## config.mk

```make
export PLATFORM = asap7
export DESIGN_NAME = calc_ctrl_fsm
export DESIGN_NICKNAME = d
export VERILOG_FILES = /design/src/rtl/calc_pkg.sv /design/src/rtl/calc_ctrl_fsm_bit_counter.sv /design/src/rtl/calc_ctrl_fsm.sv
export SDC_FILE = /design/constraint.sdc
export NUM_CORES = 1
export LEC_CHECK = 0
export BUFFER_PORTS_ARGS = -buffer_cell BUFx2_ASAP7_75t_R
export CAP_MARGIN = 20
export CELL_PAD_IN_SITES_DETAIL_PLACEMENT = 0
export CELL_PAD_IN_SITES_GLOBAL_PLACEMENT = 1
export CORE_MARGIN = 0.5
export CORE_UTILIZATION = 35
export CORNER = BC
export CTS_CLUSTER_SIZE = 8
export DETAILED_ROUTE_END_ITERATION = 10
export GPL_TIMING_DRIVEN = 1
export HOLD_SLACK_MARGIN = 2.0
export PLACE_DENSITY = 0.72
export SLEW_MARGIN = 20
export SYNTH_ARGS = -nofsm -noshare
export SYNTH_HDL_FRONTEND = slang
export SYNTH_SLANG_ARGS = --single-unit
```

## constraint.sdc

```tcl
# times in ps, capacitances in fF
create_clock -name clk -period 150 [get_ports clk]
set_input_delay 30 -clock clk [delete_from_list [all_inputs] [get_ports clk]]
set_output_delay 30 -clock clk [all_outputs]
set_load 2 [all_outputs]
```

## src/rtl/calc_pkg.sv

```systemverilog
// Shared types and constants for the calculator control path.
package calc_pkg;

    typedef enum logic [2:0] {
        IDLE,
        WRITE,
        READ,
        LATCH,
        TRANSFER,
        RELEASE
    } ctrl_state_t;

    localparam logic MODE_WRITE = 1'b0;
    localparam logic MODE_READ  = 1'b1;

endpackage

```

## src/rtl/calc_ctrl_fsm_bit_counter.sv

```systemverilog
// Bit index counter for the serial result transfer; tc flags the last bit.
module ctrl_bit_counter
    import calc_pkg::*;
#(
    parameter  int unsigned SER_BITS = 8,
    localparam int unsigned CNT_W    = $clog2(SER_BITS)
) (
    input  logic             clk,
    input  logic             reset,
    input  logic             clear,
    input  logic             enable,
    output logic [CNT_W-1:0] count,
    output logic             tc
);

    logic [CNT_W-1:0] count_q;
    logic [CNT_W-1:0] count_d;

    always_comb begin
        count_d = count_q;
        if (clear) begin
            count_d = '0;
        end else if (enable) begin
            count_d = count_q + CNT_W'(1);
        end
    end

    always_ff @(posedge clk) begin
        if (reset) begin
            count_q <= '0;
        end else begin
            count_q <= count_d;
        end
    end

    assign count = count_q;
    assign tc    = (count_q == CNT_W'(SER_BITS - 1));

endmodule

```

## src/rtl/calc_ctrl_fsm.sv

```systemverilog
// Main sequencing FSM for the calculator: memory write, or read/latch/serial transfer.
module calc_ctrl_fsm
    import calc_pkg::*;
#(
    parameter  int unsigned SER_BITS = 8,
    localparam int unsigned CNT_W    = $clog2(SER_BITS)
) (
    input  logic             clk,
    input  logic             reset,
    input  logic             active,
    input  logic             mode,
    input  logic             valid_cmd,
    output logic             busy,
    output logic             access_mem,
    output logic             rw_mem,
    output logic             sample_data,
    output logic             transfer_data,
    output logic [CNT_W-1:0] bit_cnt,
    output logic             done
);

    ctrl_state_t state_q, state_d;

    logic busy_q, busy_d;
    logic access_mem_q, access_mem_d;
    logic rw_mem_q, rw_mem_d;
    logic sample_data_q, sample_data_d;
    logic transfer_data_q, transfer_data_d;
    logic done_q, done_d;

    logic cnt_clear;
    logic cnt_enable;
    logic cnt_tc;

    // Counter holds 0 outside TRANSFER and wraps back to 0 on the last bit.
    assign cnt_clear  = (state_d != TRANSFER);
    assign cnt_enable = (state_q == TRANSFER);

    ctrl_bit_counter #(
        .SER_BITS (SER_BITS)
    ) u_bit_counter (
        .clk    (clk),
        .reset  (reset),
        .clear  (cnt_clear),
        .enable (cnt_enable),
        .count  (bit_cnt),
        .tc     (cnt_tc)
    );

    always_comb begin
        state_d = state_q;
        case (state_q)
            IDLE: begin
                if (valid_cmd && active) begin
                    state_d = (mode == MODE_READ) ? READ : WRITE;
                end
            end
            WRITE:    state_d = RELEASE;
            READ:     state_d = LATCH;
            LATCH:    state_d = TRANSFER;
            TRANSFER: begin
                if (cnt_tc) begin
                    state_d = RELEASE;
                end
            end
            RELEASE: begin
                if (!valid_cmd) begin
                    state_d = IDLE;
                end
            end
            default:  state_d = IDLE;
        endcase
    end

    // Outputs are decoded from the next state so they register alongside it.
    always_comb begin
        busy_d          = (state_d != IDLE);
        access_mem_d    = 1'b0;
        rw_mem_d        = 1'b0;
        sample_data_d   = 1'b0;
        transfer_data_d = 1'b0;
        done_d          = 1'b0;
        case (state_d)
            WRITE: begin
                access_mem_d  = 1'b1;
                rw_mem_d      = 1'b1;
                sample_data_d = 1'b1;
            end
            READ:     access_mem_d    = 1'b1;
            LATCH:    sample_data_d   = 1'b1;
            TRANSFER: transfer_data_d = 1'b1;
            RELEASE:  done_d          = (state_q != RELEASE);
            default:  ;
        endcase
    end

    always_ff @(posedge clk) begin
        if (reset) begin
            state_q         <= IDLE;
            busy_q          <= 1'b0;
            access_mem_q    <= 1'b0;
            rw_mem_q        <= 1'b0;
            sample_data_q   <= 1'b0;
            transfer_data_q <= 1'b0;
            done_q          <= 1'b0;
        end else begin
            state_q         <= state_d;
            busy_q          <= busy_d;
            access_mem_q    <= access_mem_d;
            rw_mem_q        <= rw_mem_d;
            sample_data_q   <= sample_data_d;
            transfer_data_q <= transfer_data_d;
            done_q          <= done_d;
        end
    end

    assign busy          = busy_q;
    assign access_mem    = access_mem_q;
    assign rw_mem        = rw_mem_q;
    assign sample_data   = sample_data_q;
    assign transfer_data = transfer_data_q;
    assign done          = done_q;

endmodule

```

**Word-level counts from Yosys, hierarchy flattened**

Index checks and enable logic that the tools add are counted.

- Register bits after elaboration: 12
- Bits of input ports: 5
- Output and inout port bits: 9
- Word-level logic and storage cells: 39

- Add/subtract/negate cells: 1
- Eq/ne operators: 13
- Mux-type cells: 9
- Bitwise logic cells: 1
- Reduce and logical (&&, ||, !) cells: 7

Operators with widths:

| kind | count |
|---|---|
| $pmux 3 s6 | 1 |
| $eq 3x3->1 const B | 5 |
| $eq 3x2->1 const B | 4 |
| $mux 3 | 3 |
| $reduce_or 2->1 | 4 |
| $eq 3x1->1 const B | 2 |
| $ne 3x3->1 const B | 2 |
| $mux 1 | 4 |
| $add 3x1->3 const B | 1 |
| $logic_not 3->1 | 1 |
| $reduce_bool 3->1 | 1 |
| $mux 2 | 1 |
| $logic_and 1x1->1 | 1 |
| $not 1->1 | 1 |

**Longest topological paths before layout**

Gate-level depths: netlist of run 1.

- Depth after elaboration: 6
- Depth in mapped cells: 6
- Gate-level depth less buffers: 4

**Hierarchy**

A second synthesis of run 1 with hierarchy kept.

- Cell total of the unflattened synthesis: 68
- Area, all modules: 8.486 um^2

By module, submodules not included:

| module | times used | cells an instance | area each (um^2) | seq. area each (um^2) |
|---|---|---|---|---|
| calc_ctrl_fsm | 1 | 49 | 6.167 | 2.624 |
| ctrl_bit_counter | 1 | 19 | 2.318 | 0.875 |

**Least setup slack after synthesis of run 1**

Ideal clock, no wire load.

- Kind: flip-flop to flip-flop
- From: register state_q[0]
- To: register busy_q, in the netlist busy
- Library setup time: 15.3 ps
- Arrival: 148.1 ps
- Data required time: 134.7 ps
- Slack: -13.5 ps
- Stages on the path, launching flop included: 6
- Buffers on the path: 1
- Period minus slack after synthesis: 163.5 ps
- Cells stage by stage: DFFHQNx1 -> NAND2x2 -> OR5x1 -> OA211x2 -> BUFx6f -> AOI21x1

- Longest elaborated chain between the ends: 3
- Elaborated cells between the ends (all ways): 11
- Classes of those cells: 5 x eq/ne; 4 x mux; 2 x reduce/logical

Ends and longest elaborated chain:

| what | line | source |
|---|---|---|
| start, declared | calc_ctrl_fsm.sv:22 | `ctrl_state_t state_q, state_d;` |
| start signal, assigned | calc_ctrl_fsm.sv:107 | `state_q <= state_d;` |
| $eq 3x3->1 (tied with other cells) | calc_ctrl_fsm.sv:52 | `case (state_q)` |
| $pmux 3 s6 * | calc_ctrl_fsm.sv:52 |  |
| $reduce_bool 3->1 * | calc_ctrl_fsm.sv:77 | `busy_d = (state_d != IDLE);` |
| end signal, assigned | calc_ctrl_fsm.sv:108 | `busy_q <= busy_d;` |
| end, declared | calc_ctrl_fsm.sv:24 | `logic busy_q, busy_d;` |

Every way passes the cells marked *; elsewhere a longest branch is shown, timed or not.
A chain may end at the register's enable or synchronous reset.

**Final worst setup path of run 1**

- From: register state_q[0]
- To: register transfer_data_q, in the netlist transfer_data

- Longest elaborated chain between the ends: 4
- Elaborated cells between the ends (all ways): 12
- Classes of those cells: 6 x eq/ne; 5 x mux; 1 x reduce/logical

Ends and longest elaborated chain:

| what | line | source |
|---|---|---|
| $eq 3x3->1 (tied with other cells) | calc_ctrl_fsm.sv:52 |  |
| $pmux 3 s6 * | calc_ctrl_fsm.sv:52 |  |
| $eq 3x3->1 * | calc_ctrl_fsm.sv:83 | `case (state_d)` |
| $mux 1 * | calc_ctrl_fsm.sv:83 |  |
| end signal, assigned | calc_ctrl_fsm.sv:112 | `transfer_data_q <= transfer_data_d;` |
| end, declared | calc_ctrl_fsm.sv:28 | `logic transfer_data_q, transfer_data_d;` |

Marked as above.

==> metrics.yaml, run 1 <==
run_status: "finished, final reports clean"
hold_depth: 2
final-seq-area_sq_um: 3.51
ctsHtreeMaxLevel: 1
fp.dieArea_sq_um: 32.0
dp_hpwl_um: 88.8
n_fill_cell: 125
clock-root-buffer: "BUFx2"
overflow: 0
synth_area_per_cell_sq_um: 0.127
cp.arrival_ps: 174
post-cts-setup-buffers: 0
drive_above_1_share_pct: 43.8
grt_max_degree: 8
dp_cells: 110
rows: 17
path_clk_slew_ps: 16
start_util_pct: 36.1
fin_crit_ps: 148
cts_hold_buf: 0
hp-class: "in -> reg"
r2r_slack_ps: 2
worst_slew_pin_slew_ps: 34.9
r2r_start: "state_q[0]"
hold_violations: 0
crit_required_ps: 176
critPathKind: "reg -> reg"
postLayoutCoreUtil_pct: 48.0
skew_ps: 2.14
ys_top_cells_by_area: "DFFHQNx1 46%, INVx1 8.6%, NOR2x1 4.6%"
worstHoldStart: "reset"
port_buffers: 13
drt_first_pass_iters: 1
drt_iter0_markers: 0
viasPerCell: 4.61
routed_wl_um: 105
drc_errors: 0
drv_cap: 0
fin_crit_sh_pct: 98.9
vias: 525
leakage_nw: 6.28
grt_pass1_vias: 505
multi_input_area_sq_um: 3.13
pin_count: 14
irDropWorstVdd_uv: 7180
layoutNonFillerInstCount: 114
gp_congestion: 0.480
max_freq_ghz: 6.74
critical_path.max_fanout: 6
powerDensity_mw_per_mm2: 26500
critPathLaunchType: "register"
core_region_area_sq_um: 21.1
cts-buffers-inserted: 3
track_usage_pct: 5.48
synth_area_sq_um: 7.60
die_h_um: 5.66
slew_headroom_pct: 89.1
rsz0062_at_grt: "true"
synth_area_leader_cell: "DFFHQNx1"
ys_types: 23
synth_seq_cells: 12
antenna-diode-count: 0
pre_cts_ws_ps: -0.961
ant_nets: 0
clock_sinks: 12
setup_ws_ps: 1.72
yosysTopAreaCellShare_pct: 46.1
synthesis.nets: 65
r2r-end: "transfer_data"
ctsLongestPathBuffers: 2
clk_latency_ps: 30
num-nets-final: 86
reg2regPathDepth: 4
ys_seq_area_share_pct: 46.1
synthesis.instances: 60
areaGrowthSynthToFinish_pct: 33.2
die_w_um: 5.66
finalMaxSlewViolations: 0
wl_per_cell_um: 0.921
min_to: "busy"
setup_violations: 0
critPathCaptureType: "register"
yosysWarnings: 1
tns_ps: 0
cts_tree: "done"
grt_pass1_wl_um: 197
where the power goes:
part           internal (W)  switching [W]  total (W)
sequential         0.000133     0.00000527   0.000138
clock             0.0000354      0.0000381  0.0000734
combinational     0.0000282      0.0000287  0.0000569
how the worst max path moves through the flow:
stage | slack [ps] | endpoint | start | cells after the start
6_report | 2 | transfer_data | state_q[0] | 4
5_1_grt | -2 | transfer_data | state_q[0] | 4
4_1_cts | 0.02 | transfer_data | state_q[1] | 4
3_5_place_dp | -1 | state_q[0] | state_q[1] | 4
3_3_place_gp | -1 | state_q[0] | state_q[1] | 4
2_1_floorplan | -6 | u_bit_counter.count[0] | state_q[0] | 5
per-layer routing:
| metal | routed length (um) | track usage [%] | share of wire, % | vias to the layer above |
|---|---|---|---|---|
| M3 | 44 | 8.95 | 42 | 42 |
| M4 | 12 | 1.87 | 11 | 10 |
| M5 | 5 | 3.57 | 4.8 | 0 |
| M1 | - | - | - | 231 |
| M7 | 0 | 0 | 0 | - |
| M2 | 44 | 13.0 | 42 | 242 |
| M6 | 0 | 0 | 0 | 0 |
Yosys cell counts, drive strengths merged:
cell and number:
AND2 2, OR3 4, INV 15, AO21 1, OA21 2, OA211 3
DFFHQN 12, AND4 2, AND3 2, AOI21 1, AND5 1, OR5 2
NAND2 4, BUF 3, OAI21 1, NOR2 4, XNOR2 1
cell families after synthesis:
kind of cell | synth area share, %
flip-flops | 46.1
AO/OA/AOI/OAI | 11.5
XOR/XNOR | 2.11
AND/OR/NAND/NOR | 27.6
buffers and inverters | 12.7
worst max-delay path, cell delays in order (launching register included):
cell and delay, ps:
DFFHQNx2 49, NAND2x2 10, OR5x1 29, OA211x2 38, AND2x4 17
metrics by stage:
stage / power, W / hold slack, ps / instance area [sq um]
floorplan: 0.000187 / 24.7 / 7.61
global placement: 0.000198 / 42.5 / 9.77
detailed placement: 0.000198 / 42.6 / 9.77
CTS: 0.000269 / 8.51 / 10.1
global route: 0.000278 / 7.70 / 10.1
finish: 0.000268 / 8.94 / 10.1
cell type report:
type	count	area share (%)
Clock buffer	4	2.88
Timing Repair Buffer	19	15.1
Inverter	15	6.48
Tap cell	34	9.80
Multi-Input combinational cell	30	31.0
Sequential cell	12	34.7
sequential cells by signal (all words and copies together) (netlist names):
register,flops
transfer_data,1
u_bit_counter.count,3
access_mem,1
sample_data,1
busy,1
rw_mem,1
done,1
state_q,3
placed cells by master (no fill, tap or decap):
master	instances
OR5x1	2
AO21x1	1
OA21x2	2
XNOR2x2	1
DFFHQNx2	1
OR3x1	4
INVx1	15
BUFx3	5
AND3x2	1
NOR2x1	4
AND4x1	1
AND4x2	1
AND5x1	1
NAND2x1	3
BUFx6f	1
AOI21x1	1
DFFHQNx1	11
OA211x2	3
BUFx2	17
AND2x4	1
NAND2x2	1
OAI21x1	1
AND2x2	1
AND3x1	1
repair_timing:
action | 4_1_cts | 5_1_grt
endpoints found under the setup margin | 3 | 6
pin swaps | 1 | 5
gates resized for setup | 0 | 1
cloned | 0 | 0
Power figures use the tool's default switching activity.
==> run 2: changes to the inputs <==
==> constraint.sdc (replaced) <==
# times in ps, capacitances in fF
create_clock -name clk -period 130 [get_ports clk]
set_input_delay 26 -clock clk [delete_from_list [all_inputs] [get_ports clk]]
set_output_delay 26 -clock clk [all_outputs]
set_load 2 [all_outputs]
==> metrics.yaml, run 2 (synthesis results as in run 1) <==
ctsHtreeMaxLevel: 1  # unchanged
grt_max_degree: 8  # unchanged
final_common_cell: "BUFx3"
dp_hpwl_um: 91  # +2.5%
cts_tree: "done"
cts-buffers-inserted: 3  # unchanged
pin_count: 14  # unchanged
hold_violations: 0  # unchanged
routed_wl_um: 122  # +16%
run_status: "finished, violations left"
core_region_area_sq_um: 21.1  # unchanged
grt_pass1_wl_um: 211  # +7.1%
ant_nets: 0  # unchanged
dr_wl_m3_um: 58  # +32%
postLayoutCoreUtil_pct: 51.7  # +3.7 points
num-nets-final: 93  # +8.1%
viasPerCell: 4.52  # -1.8%
wl_per_cell_um: 1.01  # +9.5%
slew_headroom_pct: 90.1  # +1.0 points
dr_wl_m4_um: 8  # -33%
hp-class: "in -> reg"
design_area_sq_um: 10.9  # +7.6%
critical_path.max_fanout: 6  # unchanged
grt_pass1_vias: 552  # +9.3%
clock-root-buffer: "BUFx2"
die_h_um: 5.66  # unchanged
drt_first_pass_iters: 4  # +3
ctsLongestPathBuffers: 2  # unchanged
drt_iter0_markers: 5  # +5
antenna-diode-count: 0  # unchanged
final_cell_mix: "15 x BUFx3, 13 x BUFx2, 11 x INVx1"
setup_violations: 9  # +9
critPathCaptureType: "register"
layoutNonFillerInstCount: 121  # +6.1%
clk_latency_ps: 30  # about the same
irDropWorstVdd_uv: 9120  # +27%
track_usage_pct: 5.94  # +0.46 points
cp.arrival_ps: 177  # +2 ps
fp.dieArea_sq_um: 32.0  # unchanged
rows: 17  # unchanged
areaGrowthSynthToFinish_pct: 43.4
wl_m2_um: 49  # +11%
start_util_pct: 36.1  # unchanged
path_clk_slew_ps: 16  # about the same
crit_required_ps: 159  # -18 ps
drc_errors: 0  # unchanged
powerDensity_mw_per_mm2: 30000  # +13%
placed_area_sq_um: 10.0  # +2.7%
critPathLaunchType: "register"
port_buffers: 13  # unchanged
clock_sinks: 12  # unchanged
die_w_um: 5.66  # unchanged
leakage_nw: 7.39  # +18%
worst_slew_pin_slew_ps: 31.6  # -3.27 ps
critPathKind: "reg -> reg"
drv_cap: 0  # unchanged
setup_ws_ps: -18.2  # -19.9 ps
rsz0062_at_grt: "true"
fin_crit_ps: 148  # -0.125 ps
dp_cells: 113  # +2.7%
overflow: 0  # unchanged
gp_congestion: 0.479  # about the same
drive_above_1_share_pct: 54.0  # +10 points
skew_ps: 2.00  # -0.144 ps
max_freq_ghz: 6.75  # about the same
top_layer: "M5"
cts_hold_buf: 0  # unchanged
finalMaxSlewViolations: 0  # unchanged
vias: 547  # +4.2%
violations: "negative setup slack"
fin_crit_sh_pct: 114  # +15 points
==> run 2: cell types whose count changed in the layout (fill, tap and decap cells not counted) <==
cell | before | now
BUFx4f | 0 | 1
INVx1 | 15 | 11
DFFHQNx1 | 11 | 10
INVx2 | 0 | 4
BUFx3 | 5 | 15
BUFx2 | 17 | 13
DFFHQNx2 | 1 | 2
==> run 2: cell type report <==
class,count,area (sq um)
sequential,12,3.53
inverter,15,0.714
timing repair buffer,26,2.19
fill,116,10.2
tap,34,0.991
multi-input combinational,30,3.13
clock buffer,4,0.335
==> run 2: timing repair <==
item,in CTS,in global routing
resized for setup,8,1
endpoints found under the hold margin,0,0
setup endpoints to repair,10,11
pin swaps,5,2
setup buffers,5,0
==> run 2: report_power, final <==
group | total (W) | internal, W | switching (W)
Sequential | 0.000160 | 0.000153 | 0.00000642
Clock | 0.0000959 | 0.0000495 | 0.0000465
Combinational | 0.0000708 | 0.0000361 | 0.0000347
==> run 2: worst max-delay path: stages, from the launching register on <==
cell,delay [ps]
DFFHQNx2,49
BUFx6f,18
OR3x1,23
OA211x2,37
AND4x2,19
==> run 2: worst paths after layout <==
check	startpoint	endpoint	slack, ps	depth (start not counted)
max	state_q[0]	u_bit_counter.count[0]	-18	4
min	reset	busy	15	3
max reg2reg	state_q[0]	u_bit_counter.count[0]	-18	4
min reg2reg	u_bit_counter.count[0]	u_bit_counter.count[2]	67	3
==> run 2: metal layers <==
metal | track usage [%] | vias to the layer above
M1 | - | 245
M7 | 0 | -
M3 | 11.0 | 26
M5 | 4.31 | 0
M2 | 12.6 | 266
M4 | 1.44 | 10
M6 | 0 | 0
==> run 2: metrics by stage <==
stage	worst slack [ps]	TNS, ps	power (W)	hold slack [ps]
final	-18.2	-122	0.000326	14.6
after global routing	-20.6	-150	0.000337	13.8
after floorplan	-25.9	-145	0.000217	20.7
after CTS	-15.7	-108	0.000331	13.8
after global placement	-20.9	-136	0.000231	47.7
after detailed placement	-21.4	-138	0.000231	47.9
==> run 3: changes to the inputs <==
--- a/config.mk
+++ b/config.mk
@@ -14,7 +14,7 @@
 export CORNER = BC
 export CTS_CLUSTER_SIZE = 8
 export DETAILED_ROUTE_END_ITERATION = 10
-export GPL_TIMING_DRIVEN = 1
+export GPL_TIMING_DRIVEN = 0
 export HOLD_SLACK_MARGIN = 2.0
 export PLACE_DENSITY = 0.72
 export SLEW_MARGIN = 20
==> metrics.yaml, run 3 (synthesis results as in run 1) <==
fin_crit_sh_pct: 114  # about the same
final_common_cell: "INVx1"
gp_congestion: 0.476  # -0.71%
finalMaxSlewViolations: 0  # unchanged
cts_tree: "done"
drt_first_pass_iters: 1  # -3
overflow: 0  # unchanged
start_util_pct: 36.1  # unchanged
drc_errors: 0  # unchanged
areaGrowthSynthToFinish_pct: 40.5
dp_cells: 107  # -5.3%
max_freq_ghz: 6.75  # about the same
critical_path.max_fanout: 3  # -3
dr_wl_m3_um: 52  # -10%
leakage_nw: 7.10  # -3.9%
die_h_um: 5.66  # unchanged
irDropWorstVdd_uv: 7770  # -15%
ant_nets: 0  # unchanged
setup_ws_ps: -18.2  # -0.0434 ps
p_seq_share_pct: 47.7  # -1.2 points
hp-class: "in -> reg"
layoutNonFillerInstCount: 118  # -2.5%
pin_count: 14  # unchanged
drt_iter0_markers: 0  # -5
grt_pass1_wl_um: 190  # -10%
fp.dieArea_sq_um: 32.0  # unchanged
num-nets-final: 90  # -3.2%
routed_wl_um: 111  # -9.0%
powerDensity_mw_per_mm2: 31000  # +3.6%
rows: 17  # unchanged
clkPwrFrac_pct: 29.4  # about the same
drive_above_1_share_pct: 48.8  # -5.2 points
wl_m2_um: 45  # -8.2%
drv_cap: 0  # unchanged
fin_crit_ps: 148  # +0.0434 ps
die_w_um: 5.66  # unchanged
setup_violations: 7  # -2
critPathKind: "reg -> reg"
crit_required_ps: 154  # -5 ps
viasPerCell: 4.44  # -1.8%
switchingPower_w: 0.0000900  # +2.7%
ctsHtreeMaxLevel: 1  # unchanged
grt_max_degree: 8  # unchanged
final_cell_mix: "15 x INVx1, 14 x BUFx2, 10 x BUFx3, 10 x DFFHQNx1"
clock-root-buffer: "BUFx2"
hold_violations: 0  # unchanged
p_sw_share_pct: 27.2  # +0.33 points
vias: 524  # -4.2%
critPathLaunchType: "register"
slew_headroom_pct: 91.5  # +1.3 points
clock_sinks: 12  # unchanged
run_status: "finished, violations left"
antenna-diode-count: 0  # unchanged
dr_wl_m4_um: 6  # -25%
worst_slew_pin_slew_ps: 27.3  # -4.28 ps
violations: "negative setup slack"
ctsLongestPathBuffers: 2  # unchanged
path_clk_slew_ps: 17  # about the same
cp.arrival_ps: 172  # -5 ps
clk_latency_ps: 30  # about the same
dp_hpwl_um: 80.4  # -12%
p_int_w: 0.000241  # +1.0%
skew_ps: 1.94  # -0.0619 ps
critPathCaptureType: "register"
cts-buffers-inserted: 3  # unchanged
rsz0062_at_grt: "true"
core_region_area_sq_um: 21.1  # unchanged
grt_pass1_vias: 502  # -9.1%
n_fill_cell: 119  # +2.6%
postLayoutCoreUtil_pct: 50.7  # -1.0 points
tns_ps: -114  # +7.81 ps
combPwrFrac_pct: 22.9  # +1.2 points
wl_per_cell_um: 0.941  # -6.7%
port_buffers: 13  # unchanged
track_usage_pct: 5.33  # -0.61 points
[run 3: changes by cell type in the layout (fill, tap and decap cells not counted)]
cell     change
BUFx2        +1
NAND2x2      +1
NAND2x1      -1
INVx2        -4
BUFx3        -5
BUFx6f       +1
INVx1        +4
[run 3: layout make-up]
type | instances | area [sq um] | share of cell area, %
Buffer | 1 | 0.0875 | 0.820
Inverter | 15 | 0.656 | 6.15
Tap cell | 34 | 0.991 | 9.29
Sequential cell | 12 | 3.53 | 33.1
Multi-Input combinational cell | 30 | 3.19 | 29.9
Timing Repair Buffer | 22 | 1.88 | 17.6
Clock buffer | 4 | 0.335 | 3.14
[run 3: final timing paths]
check / startpoint / slack, ps / cells after the start / endpoint
worst max-delay path: state_q[0] / -18 / 5 / u_bit_counter.count[1]
worst min-delay path: reset / 5 / 2 / busy
worst max register to register: state_q[0] / -18 / 5 / u_bit_counter.count[1]
worst min register to register: u_bit_counter.count[2] / 60 / 3 / u_bit_counter.count[2]
[run 3: power by group through the flow]
stage	Combinational (W)	Sequential (W)	Clock, W
after floorplan	0.0000543	0.000163	0
after global routing	0.0000793	0.000158	0.000104
after detailed placement	0.0000689	0.000164	0
after global placement	0.0000691	0.000164	0
final	0.0000759	0.000158	0.0000974
after CTS	0.0000761	0.000158	0.0000989
[run 3: what timing repair did]
action / in CTS / in global routing
cloned: 0 / 0
setup buffers: 7 / 2
gates resized for setup: 3 / 2
pin swaps: 7 / 2
hold buffers: 0 / 0
setup endpoints to repair: 8 / 10
[run 3: critical path, stage by stage (launching register included)]
cell	delay [ps]
DFFHQNx2	50
NAND2x2	8
BUFx3	15
OR3x1	26
XNOR2x2	23
AND3x2	19
[run 3: routing by layer]
layer / global-route usage (%) / vias to the layer above / share of wire, %
M2: 11.3 / 252 / 41
M4: 1.15 / 10 / 5.4
M5: 4.75 / 0 / 6.3
M3: 9.39 / 23 / 47
M1: - / 239 / -
M7: 0 / - / 0
M6: 0 / 0 / 0
[run 3: through the flow]
| stage | setup slack, ps | power (W) | hold WS (ps) | area [sq um] |
|---|---|---|---|---|
| finish | -18.2 | 0.000331 | 5.22 | 10.7 |
| global route | -22.7 | 0.000341 | 4.62 | 10.7 |
| CTS | -17.9 | 0.000333 | 3.73 | 10.5 |
| detailed placement | -30.2 | 0.000232 | 38.2 | 9.62 |
| global placement | -31.6 | 0.000233 | 38.5 | 9.62 |
| floorplan | -25.9 | 0.000217 | 20.7 | 7.68 |
